--- src/rtl/instruction_q_mw_pkg.sv ---
// Shared types and default sizes for the front-end instruction queue.
// The queue entry carries the decoded instruction word, its PC and the
// fetch-time branch prediction bit.
package rv32i_types;

    localparam int SS_FETCH_WIDTH    = 2;
    localparam int SS_DISPATCH_WIDTH = 2;
    localparam int IQ_DEPTH          = 8;

    typedef struct packed {
        logic        valid;
        logic [31:0] inst;
        logic [31:0] pc;
        logic        branch_pred;
    } iqueue_entry_t;

endpackage

--- src/rtl/instruction_q_mw_if.sv ---
// Handshake bundle between fetch/decode (master) and the instruction
// queue (slave). Dispatch-side outputs travel in the same bundle.
interface instruction_q_mw_if
    import rv32i_types::*;
#(
    parameter int DEPTH     = IQ_DEPTH,
    parameter int ENQ_WIDTH = SS_FETCH_WIDTH,
    parameter int DEQ_WIDTH = SS_DISPATCH_WIDTH
);
    localparam int CNT_W  = $clog2(DEPTH + 1);
    localparam int TAKE_W = $clog2(DEQ_WIDTH + 1);

    logic                           flush;
    iqueue_entry_t [ENQ_WIDTH-1:0]  enq_inst;
    logic [ENQ_WIDTH-1:0]           enq_valid;
    logic                           enq_ready;
    iqueue_entry_t [DEQ_WIDTH-1:0]  deq_inst;
    logic [DEQ_WIDTH-1:0]           deq_valid;
    logic [TAKE_W-1:0]              deq_take;
    logic [CNT_W-1:0]               count;
    logic                           empty;
    logic                           full;

    modport master (
        output flush, enq_inst, enq_valid, deq_take,
        input  enq_ready, deq_inst, deq_valid, count, empty, full
    );

    modport slave (
        input  flush, enq_inst, enq_valid, deq_take,
        output enq_ready, deq_inst, deq_valid, count, empty, full
    );

endinterface

--- src/rtl/iq_wrap_add.sv ---
// Circular-buffer pointer adder: (ptr + inc) wrapped into [0, DEPTH).
// Both operands are below DEPTH, so one conditional subtract suffices and
// non-power-of-two depths need no modulo.
module iq_wrap_add #(
    parameter int DEPTH = 8,
    parameter int PTR_W = 3
) (
    input  logic [PTR_W-1:0] ptr_i,
    input  logic [PTR_W:0]   inc_i,
    output logic [PTR_W-1:0] sum_o
);
    localparam logic [PTR_W:0] DEPTH_W = (PTR_W + 1)'(DEPTH);

    logic [PTR_W:0] raw;

    // Add, then fold back once if the sum ran past the last slot.
    always_comb begin
        raw = {1'b0, ptr_i} + inc_i;
        if (raw >= DEPTH_W) begin
            raw = raw - DEPTH_W;
        end
        sum_o = raw[PTR_W-1:0];
    end

endmodule

--- src/rtl/instruction_q_mw.sv ---
// Multi-width in-order instruction queue between decode and dispatch.
// Up to ENQ_WIDTH entries enter and DEQ_WIDTH leave per cycle; output is
// first-word-fall-through; flush empties the queue on the next edge.
// Optional macro IQ_BYPASS_EN: when empty, an enqueuing group is shown on
// the dequeue lanes in the same cycle and may be consumed immediately.
module instruction_q_mw
    import rv32i_types::*;
#(
    parameter int DEPTH     = IQ_DEPTH,
    parameter int ENQ_WIDTH = SS_FETCH_WIDTH,
    parameter int DEQ_WIDTH = SS_DISPATCH_WIDTH
) (
    input logic               clk,
    input logic               rst_n,
    instruction_q_mw_if.slave q
);
    localparam int PTR_W = (DEPTH > 1) ? $clog2(DEPTH) : 1;
    localparam int SUM_W = PTR_W + 1;
    localparam int CNT_W = $clog2(DEPTH + 1);
    localparam int NW    = $clog2(ENQ_WIDTH + 1);
    localparam int MW    = $clog2(DEQ_WIDTH + 1);
    localparam logic [CNT_W-1:0] READY_MAX = CNT_W'(DEPTH - ENQ_WIDTH);
    localparam logic [CNT_W-1:0] DEPTH_C   = CNT_W'(DEPTH);

    logic [PTR_W-1:0]              head_q, head_d, tail_q, tail_d;
    logic [CNT_W-1:0]              count_q, count_d;
    iqueue_entry_t                 mem_q [DEPTH];
    logic [NW-1:0]                 n;
    logic                          enq_fire;
    logic                          bypass;
    logic [ENQ_WIDTH-1:0]          wr_en;
    logic [PTR_W-1:0]              waddr [ENQ_WIDTH];
    logic [PTR_W-1:0]              raddr [DEQ_WIDTH];
    logic [PTR_W-1:0]              head_adv, tail_adv;
    iqueue_entry_t [DEQ_WIDTH-1:0] deq_inst_c;
    logic [DEQ_WIDTH-1:0]          deq_valid_c;
    logic [MW-1:0]                 vld_cnt;
    logic [ENQ_WIDTH-1:0]          enq_v_inc;

    // Readiness only looks at the registered occupancy; no dequeue credit.
    assign q.enq_ready = (count_q <= READY_MAX);
    assign q.count     = count_q;
    assign q.empty     = (count_q == '0);
    assign q.full      = (count_q == DEPTH_C);
    assign q.deq_inst  = deq_inst_c;
    assign q.deq_valid = deq_valid_c;
    assign enq_fire    = q.enq_ready && q.enq_valid[0] && !q.flush;

`ifdef IQ_BYPASS_EN
    assign bypass = enq_fire && (count_q == '0);
`else
    assign bypass = 1'b0;
`endif

    for (genvar k = 0; k < ENQ_WIDTH; k++) begin : g_waddr
        iq_wrap_add #(.DEPTH(DEPTH), .PTR_W(PTR_W)) u_wadd (
            .ptr_i(tail_q), .inc_i(SUM_W'(k)), .sum_o(waddr[k])
        );
    end

    for (genvar i = 0; i < DEQ_WIDTH; i++) begin : g_raddr
        iq_wrap_add #(.DEPTH(DEPTH), .PTR_W(PTR_W)) u_radd (
            .ptr_i(head_q), .inc_i(SUM_W'(i)), .sum_o(raddr[i])
        );
    end

    iq_wrap_add #(.DEPTH(DEPTH), .PTR_W(PTR_W)) u_head_add (
        .ptr_i(head_q), .inc_i(SUM_W'(q.deq_take)), .sum_o(head_adv)
    );

    iq_wrap_add #(.DEPTH(DEPTH), .PTR_W(PTR_W)) u_tail_add (
        .ptr_i(tail_q), .inc_i(SUM_W'(n)), .sum_o(tail_adv)
    );

    // Group size; valid lanes are contiguous from lane 0.
    always_comb begin
        n = '0;
        for (int k = 0; k < ENQ_WIDTH; k++) begin
            if (q.enq_valid[k]) n = n + NW'(1);
        end
    end

    // Lane k lands at tail+k; lanes consumed through the bypass never land.
    // Head then moves past them, so the survivors sit at the new head.
    always_comb begin
        wr_en = '0;
        for (int k = 0; k < ENQ_WIDTH; k++) begin
            wr_en[k] = enq_fire && q.enq_valid[k];
            if (bypass && (k < int'(q.deq_take))) wr_en[k] = 1'b0;
        end
    end

    // Pointer and occupancy update; flush overrides any same-cycle traffic.
    always_comb begin
        head_d  = head_q;
        tail_d  = tail_q;
        count_d = count_q;
        if (q.flush) begin
            head_d  = '0;
            tail_d  = '0;
            count_d = '0;
        end else begin
            head_d  = head_adv;
            if (enq_fire) tail_d = tail_adv;
            count_d = count_q + (enq_fire ? CNT_W'(n) : '0) - CNT_W'(q.deq_take);
        end
    end

    // Control state; storage below is deliberately left unreset.
    always_ff @(posedge clk or negedge rst_n) begin
        if (!rst_n) begin
            head_q  <= '0;
            tail_q  <= '0;
            count_q <= '0;
        end else begin
            head_q  <= head_d;
            tail_q  <= tail_d;
            count_q <= count_d;
        end
    end

    // Entry storage write port, one slot per enqueuing lane.
    always_ff @(posedge clk) begin
        for (int k = 0; k < ENQ_WIDTH; k++) begin
            if (wr_en[k]) mem_q[waddr[k]] <= q.enq_inst[k];
        end
    end

`ifdef IQ_BYPASS_EN
    localparam int BYP_N = (ENQ_WIDTH < DEQ_WIDTH) ? ENQ_WIDTH : DEQ_WIDTH;
    iqueue_entry_t [DEQ_WIDTH-1:0] byp_inst;
    logic [DEQ_WIDTH-1:0]          byp_vld;

    // Incoming group re-laned onto the dequeue width, zero-padded.
    always_comb begin
        byp_inst = '0;
        byp_vld  = '0;
        for (int i = 0; i < BYP_N; i++) begin
            byp_inst[i]       = q.enq_inst[i];
            byp_inst[i].valid = q.enq_valid[i];
            byp_vld[i]        = q.enq_valid[i];
        end
    end
`endif

    // First-word-fall-through read lanes with valid masked by occupancy.
    always_comb begin
        deq_inst_c  = '0;
        deq_valid_c = '0;
        for (int i = 0; i < DEQ_WIDTH; i++) begin
            deq_valid_c[i]      = (count_q > CNT_W'(i));
            deq_inst_c[i]       = mem_q[raddr[i]];
            deq_inst_c[i].valid = mem_q[raddr[i]].valid & deq_valid_c[i];
        end
`ifdef IQ_BYPASS_EN
        if (bypass) begin
            deq_inst_c  = byp_inst;
            deq_valid_c = byp_vld;
        end
`endif
    end

    // Number of dequeue lanes currently offered.
    always_comb begin
        vld_cnt = '0;
        for (int i = 0; i < DEQ_WIDTH; i++) begin
            if (deq_valid_c[i]) vld_cnt = vld_cnt + MW'(1);
        end
    end

    assign enq_v_inc = q.enq_valid + ENQ_WIDTH'(1);

    a_enq_contig: assert property (@(posedge clk) disable iff (!rst_n)
        ((q.enq_valid & enq_v_inc) == '0));
    a_deq_take: assert property (@(posedge clk) disable iff (!rst_n)
        (q.deq_take <= vld_cnt));
    a_count_max: assert property (@(posedge clk) disable iff (!rst_n)
        (count_q <= DEPTH_C));

endmodule

--- src/flat_wrapper.sv ---
// flat-port wrapper written by rule: the top's interface ports become plain ports
module instruction_q_mw_flat import rv32i_types::*;
#(
    parameter int DEPTH     = IQ_DEPTH,
    parameter int ENQ_WIDTH = SS_FETCH_WIDTH,
    parameter int DEQ_WIDTH = SS_DISPATCH_WIDTH
)
  (clk, rst_n, q_flush, q_enq_inst, q_enq_valid, q_deq_take, q_enq_ready, q_deq_inst, q_deq_valid, q_count, q_empty, q_full);
  instruction_q_mw_if #(.DEPTH(DEPTH), .ENQ_WIDTH(ENQ_WIDTH), .DEQ_WIDTH(DEQ_WIDTH)) q_i ();
  input logic clk;
  input logic rst_n;
  input wire logic [$bits(q_i.flush)-1:0] q_flush;
  input wire logic [$bits(q_i.enq_inst)-1:0] q_enq_inst;
  input wire logic [$bits(q_i.enq_valid)-1:0] q_enq_valid;
  input wire logic [$bits(q_i.deq_take)-1:0] q_deq_take;
  output wire logic [$bits(q_i.enq_ready)-1:0] q_enq_ready;
  output wire logic [$bits(q_i.deq_inst)-1:0] q_deq_inst;
  output wire logic [$bits(q_i.deq_valid)-1:0] q_deq_valid;
  output wire logic [$bits(q_i.count)-1:0] q_count;
  output wire logic [$bits(q_i.empty)-1:0] q_empty;
  output wire logic [$bits(q_i.full)-1:0] q_full;
  assign q_i.flush = q_flush;
  assign q_i.enq_inst = q_enq_inst;
  assign q_i.enq_valid = q_enq_valid;
  assign q_i.deq_take = q_deq_take;
  assign q_enq_ready = q_i.enq_ready;
  assign q_deq_inst = q_i.deq_inst;
  assign q_deq_valid = q_i.deq_valid;
  assign q_count = q_i.count;
  assign q_empty = q_i.empty;
  assign q_full = q_i.full;
  instruction_q_mw #(.DEPTH(DEPTH), .ENQ_WIDTH(ENQ_WIDTH), .DEQ_WIDTH(DEQ_WIDTH)) u_core (.clk(clk), .rst_n(rst_n), .q(q_i));
endmodule
--- config.mk ---
export PLATFORM = ihp-sg13g2
export DESIGN_NAME = instruction_q_mw_flat
export DESIGN_NICKNAME = d
export VERILOG_FILES = /design/src/rtl/instruction_q_mw_pkg.sv /design/src/rtl/instruction_q_mw_if.sv /design/src/rtl/iq_wrap_add.sv /design/src/rtl/instruction_q_mw.sv /design/src/flat_wrapper.sv
export SDC_FILE = /design/constraint.sdc
export NUM_CORES = 1
export LEC_CHECK = 0
export BUFFER_PORTS_ARGS = -buffer_cell sg13g2_buf_2
export CORE_MARGIN = 25
export CORE_UTILIZATION = 40
export DETAILED_ROUTE_END_ITERATION = 12
export GPL_ROUTABILITY_DRIVEN = 1
export PLACE_DENSITY_LB_ADDON = 0.25
export SLEW_MARGIN = 25
export SYNTH_ARGS = -nofsm -noshare
export SYNTH_HDL_FRONTEND = slang
export SYNTH_SLANG_ARGS = --single-unit
--- constraint.sdc ---
create_clock -name clk -period 2.4 [get_ports clk]
set_input_delay 0.12 -clock clk [delete_from_list [all_inputs] [get_ports clk]]
set_output_delay 0.12 -clock clk [all_outputs]
set_load 0.05 [all_outputs]
==> results of run 1 <==
## placed cells by master, fill, tap and decap left out, drive strengths merged
cell type / n
a21oi: 94
a221oi: 2
a22oi: 571
and2: 1
buf: 813
dfrbpq: 538
dlygate4sd3: 123
inv: 11
mux2: 302
mux4: 113
nand2: 1064
nand2b: 1
nand3: 4
nand4: 3
nor2: 68
nor2b: 49
nor3: 19
nor4: 1
o21ai: 46
or2: 1
tiehi: 528
xnor2: 13
xor2: 3
## flip-flops by register name, indices dropped and copies added, names as in the netlist
name and flops:
u_core.tail_q 3, u_core.q.count 4, u_core.mem_q 528, u_core.head_q 3
## layer usage
metal	part of all wire [%]	global-route usage [%]	up-vias
Metal4	2.3	0.155	4
Metal1	-	-	13800
Metal5	0.0084	0	-
Metal3	46	17.0	460
Metal2	51	23.2	12800
## worst paths after layout
check / end / slack, ns / cells past startpoint
max in group asynchronous: u_core.head_q[1] / 1.71 / 3
min reg2reg: u_core.mem_q[1][42] / 0.28 / 2
max: u_core.mem_q[3][50] / 0.04 / 9
max reg2reg: u_core.mem_q[3][50] / 0.04 / 9
min: u_core.head_q[0] / 0.06 / 3
min in group asynchronous: u_core.q.count[3] / 0.33 / 2
## cells by family (layout without fill, tap and decap cells)
family	count (synthesis)	after routing	synth area share [%]
simple gates	1211	1211	18.3
compound gates	713	713	12.2
flops	538	538	42.8
buf+inv	439	947	10.4
mux	415	415	15.9
xor+xnor	16	16	0.377
other cells	1	528	0.0118
## power by group through the flow
stage               registers (mW)  clock network (mW)  logic, mW
global route                  18.3                9.34       12.3
detailed placement            18.2                   0       11.3
floorplan                     17.6                   0       8.83
CTS                           18.0                8.99       11.5
global placement              18.1                   0       11.2
finish                        18.1                8.92       11.4
## cell type report
cell class / count / area, sq um / area share (%)
multi-input cells: 2355 / 28800 / 40.2
tie cells: 528 / 3830 / 5.35
flip-flops and latches: 538 / 26400 / 36.8
repair buffers: 838 / 8120 / 11.3
inverters: 11 / 63.5 / 0.0887
clock buffers: 98 / 4450 / 6.21
## what timing repair did
| action | 4_1_cts | 5_1_grt |
|---|---|---|
| setup buffers | 3 | 13 |
| pin swaps | 1 | 4 |
| hold buffers | 123 | 0 |
| hold endpoints to repair | 317 | 0 |
| endpoints found under the setup margin | 32 | 51 |
| resized for setup | 0 | 12 |
## worst max-delay path: cells and delay by family, from the launching register on
family / cells / cell delay (ns)
AO/OA/AOI/OAI: 1 / 0.11
AND/OR/NAND/NOR: 4 / 0.86
flip-flops: 1 / 0.25
buffers and inverters: 4 / 1.00
==> summary.txt, run 1 <==
Cells and area
  • Nets: 4496
  • Finished Layout Cells: 4368
  • Final Util: 47.0%
  • Final instance area: 71600 sq um
  • Fillers: 8884
  • Share of cells above drive strength 1: 25.2%
  • # diodes: 0
  • Area growth, synth to finish: 16.3%

Placement
  • DPL Wire Length: 118 mm
  • Cell area after placement: 65000 sq um
  • Place WS: 0.127 ns
  • Placed insts: 4131
  • I/O Buffers: 279
  • GP Congestion: 0.536

Timing
  • Min cycle time layout: 2.36 ns
  • Hold slack: 0.0561 ns
  • RSZ-0062 raised after global routing: no
  • Rel. slew slack: 79.4%
  • Final worst slack: 0.0448 ns
  • Hold Vio Cnt, Final: 0
  • Setup TNS: 0 ns
  • Clock Skews: 0.0133 ns
  • Achievable Freq: 425 MHz
  • Crit share post-route: 98.1%
  • Worst Tran Pin Value: 0.516 ns
  • Fin. max-slew vios: 0
  • Final setup violation count: 0
  • Pins over their fanout limit: 1

Routing
  • Via Count: 27100
  • Metal3 wire len: 71.6 mm
  • Initial DRT Pass Iterations: 5
  • Metal2 wire length: 78.9 mm
  • Routed len/inst: 35.3 microns
  • Antenna-violating nets left: 0
  • # DRC: 0
  • Initial DRC Count: 1554
  • Routed WL: 154 mm
  • Metal4 wire length: 3.62 mm
  • Via/cell ratio: 6.20

Critical path
  • Worst EP required: 2.63 ns
  • Worst-path cell chain: nand3_1 > nand4_1 > buf_1 > nor3_2 > buf_1 > buf_1 > buf_1 > a22oi_1 > nand2_2
  • Critical path class: flop to flop
  • Worst R2R Start: u_core.q.count[0]
  • Critical Path Start: u_core.q.count[0]
  • Worst Setup End Kind: flop
  • Most common cell on crit path: buf_1
  • Max incr delay on CP: 0.35 ns
  • Slowest-stage cell, CP: nor3_2
  • Setup crit start kind: flop
  • CP arrival: 2.58 ns
  • Worst-path fanout max: 8

Global route
  • Total GRT Usage: 9.94%
  • Vias in the first global route: 28100
  • Initial antenna violation count: 0
  • First-pass GRT wire length: 223 mm
  • Grt ovf: 0
  • Largest net degree at the start of global routing: 17

Synthesis
  • Synth Cell Area: 61500 sq um
  • Synth cell types: 31
  • Mapped Cells: 3333
  • Most common cell in the netlist: nand2_2
  • Sequential cell area fraction in the yosys report: 42.8%
  • Mean Syn Cell Area: 18.5 sq um
  • Number of synthesized register bits: 538
  • Synth top area share: 42.8%
  • Top post-synthesis cells by count: nand2_2 (600), a22oi_1 (571), dfrbpq_1 (538), nand2_1 (464), mux2_1 (302)
  • Synth top area cells: dfrbpq_1 (43%), nand2_2 (11%), a22oi_1 (10%), mux2_1 (8.9%), mux4_1 (7.0%)
  • Yosys warnings: 1
  • Main flop type after synthesis: dfrbpq_1
  • Post-synth top area cell: dfrbpq_1

Power and ir drop
  • Internal power: 27.4 mW
  • PD cells: 536 nW/um^2
  • Sw frac: 28.7%
  • P_leak: 5530 nW
  • Combinational power share: 29.7%
  • Total power: 38.4 mW
  • Reg power frac: 47.0%
  • Switching power: 11.0 mW
  • Clk pwr share: 23.2%
  • Max VDD drop: 21000 uV

Clocking
  • Clock buffer count from CTS: 85
  • CTS clk-pin slew, worst paths: 0.03 ns
  • H-tree depth: 4
  • CTS tree: built
  • Clock sinks: 538
  • Worst-Skew Late Latency: 0.35 ns
  • CTS Root Cell: buf_16
  • Bufs on Longest Clock Path: 3

Floorplan
  • Starting Density: 40.4%
  • Die W: 442 microns
  • # IOs: 280
  • Die ar.: 196000 sq um
  • Core Area: 152000 sq um
  • Tapcell Cnt: 0
  • DIE HEIGHT: 442 microns
  • Std cell rows: 103

Run status
  • Status: finished with violations
  • Violated checks: fanout limit

Min path
  • Hold Startpoint: q_deq_take[0]
  • Min-Delay Path Class: input pin to flop

Job
  • Max-cap violations: 0
No activity file was read; power rests on OpenSTA's default activity.
==> inputs of run 2 (changes only) <==
--- a/config.mk
+++ b/config.mk
@@ -11,6 +11,7 @@
 export DETAILED_ROUTE_END_ITERATION = 12
 export GPL_ROUTABILITY_DRIVEN = 1
 export PLACE_DENSITY_LB_ADDON = 0.25
+export REMOVE_ABC_BUFFERS = 1
 export SLEW_MARGIN = 25
 export SYNTH_ARGS = -nofsm -noshare
 export SYNTH_HDL_FRONTEND = slang
==> summary.txt, run 2 (same netlist as run 1, synthesis figures left out) <==
Placement
  • DPL Wire Length: 121 mm
  • Place WS: 0.232 ns
  • Cell area after placement: 65400 sq um
  • I/O Buffers: 279
  • GP Congestion: 0.522

Routing
  • Routed WL: 160 mm
  • Initial DRT Pass Iterations: 5
  • Antenna-violating nets left: 0
  • Via/cell ratio: 6.14
  • Routed len/inst: 36.5 microns
  • Via Count: 27000
  • Initial DRC Count: 1346
  • # DRC: 0

Min path
  • Hold endpoint: u_core.mem_q[0][31]
  • Hold path cells: 3
  • Min-Delay Path Class: input pin to flop
  • Hold Startpoint: q_enq_inst[97]

Critical path
  • Critical path depth in cells: 10
  • Worst R2R Start: u_core.q.count[0]
  • Slowest-stage cell, CP: dlygate4sd3_1
  • Worst EP required: 2.63 ns
  • Worst Setup End Kind: flop
  • Most common cell on crit path: buf_4
  • Critical path class: flop to flop
  • R2R depth: 10
  • Crit Reg-Reg Endpoint: u_core.mem_q[2][0]
  • Crit path buffers/inverters: 5
  • Worst-path cell chain: nand3_1 > nand4_1 > buf_4 > nor3_2 > buf_4 > buf_1 > buf_2 > a22oi_1 > dlygate4sd3_1 > nand2_1
  • Max incr delay on CP: 0.40 ns
  • Worst-path fanout max: 8
  • CP arrival: 2.48 ns
  • Setup crit start kind: flop
  • Delay-heaviest family, CP: buffers and inverters
  • R2R setup slack: 0.15 ns

Timing
  • Fin. max-slew vios: 0
  • Pins over their fanout limit: 1
  • Clock Skews: 0.00868 ns
  • Crit share post-route: 93.8%
  • Worst Tran Pin Value: 0.420 ns
  • Hold slack: 0.0611 ns
  • Rel. slew slack: 83.3%
  • Hold Vio Cnt, Final: 0
  • Min cycle time layout: 2.25 ns
  • Final worst slack: 0.150 ns
  • Achievable Freq: 444 MHz
  • Final setup violation count: 0

Clocking
  • Worst-Skew Late Latency: 0.34 ns
  • CTS tree: built
  • CTS Root Cell: buf_16
  • Bufs on Longest Clock Path: 3
  • H-tree depth: 4
  • Clock sinks: 538
  • CTS clk-pin slew, worst paths: 0.03 ns
  • Clock buffer count from CTS: 85

Floorplan
  • Die ar.: 196000 sq um
  • Starting Density: 40.4%
  • DIE HEIGHT: 442 microns
  • Die W: 442 microns
  • Tapcell Cnt: 0
  • Std cell rows: 103
  • Core Area: 152000 sq um
  • # IOs: 280

Cells and area
  • Share of cells above drive strength 1: 25.8%
  • Final instance area: 72200 sq um
  • Most frequent cells in the layout: nand2_2 (600), a22oi_1 (571), dfrbpq_1 (537), tiehi (528), nand2_1 (464)
  • Area growth, synth to finish: 17.3%
  • Nets: 4524
  • Max reg flops: 528
  • Commonest non-fill, non-tap cell in the layout: nand2_2
  • # diodes: 0

Global route
  • Vias in the first global route: 28500
  • Grt ovf: 0
  • Initial antenna violation count: 0
  • Largest net degree at the start of global routing: 17
  • Total GRT Usage: 10.4%
  • First-pass GRT wire length: 231 mm

Power and ir drop
  • P_leak: 5490 nW
  • Max VDD drop: 25000 uV
  • PD cells: 533 nW/um^2
  • Total power: 38.5 mW

Run status
  • Violated checks: fanout limit
  • Status: finished with violations

Job
  • Max-cap violations: 0
[run 2: changes by cell type in the layout (fill, tap and decap cells not counted), moves of 9 or more]
cell	delta
buf_1	-17
buf_8	+10
buf_2	+9
buf_4	+12
dlygate4sd3_1	+14
[run 2: per-stage QoR]
step	util, %	setup TNS (ns)	std cells
floorplan	-	-1215.70	3432
global placement	42.9	0	4155
detailed placement	42.9	0	4155
CTS	47.3	0	4390
global route	47.4	-0.0185	4396
finish	47.4	0	4396
[run 2: final cells by class]
class	count	area (sq um)
tie	528	3830
multi-input combinational	2355	28800
fill	8919	80300
timing repair buffer	866	8710
sequential	538	26400
inverter	11	63.5
clock buffer	98	4450
[run 2: tightest hold or removal path, stage by stage]
cell and delay, ns:
buf_2 0.11, a22oi_1 0.09, nand2_2 0.05
[run 2: how the worst max path moves through the flow]
stage,from,to,slack (ns)
after global routing,u_core.q.count[0],u_core.mem_q[0][17],-0.01
after global placement,u_core.q.count[0],u_core.mem_q[3][36],0.28
after floorplan,u_core.head_q[1],q_deq_inst[131],-6.38
after CTS,u_core.q.count[0],u_core.mem_q[5][18],0.02
final,u_core.q.count[0],u_core.mem_q[2][0],0.15
after detailed placement,u_core.q.count[0],u_core.mem_q[3][36],0.23
[run 2: where the power goes]
part / total [mW] / internal [mW] / switching (mW)
clock: 8.97 / 5.93 / 3.04
sequential: 18.0 / 16.5 / 1.56
combinational: 11.5 / 4.98 / 6.49
[run 2: timing repair]
item	in CTS	in global routing
setup endpoints to repair	9	40
endpoints found under the hold margin	303	0
setup buffers	0	6
resized for setup	3	14
pin swaps	0	4
hold buffers	137	0
[run 2: per-layer routing]
layer   wire, microns  GRT usage [%]
Metal5             74              0
Metal2          82800           24.4
Metal3          74100           17.6
Metal4           3270          0.138
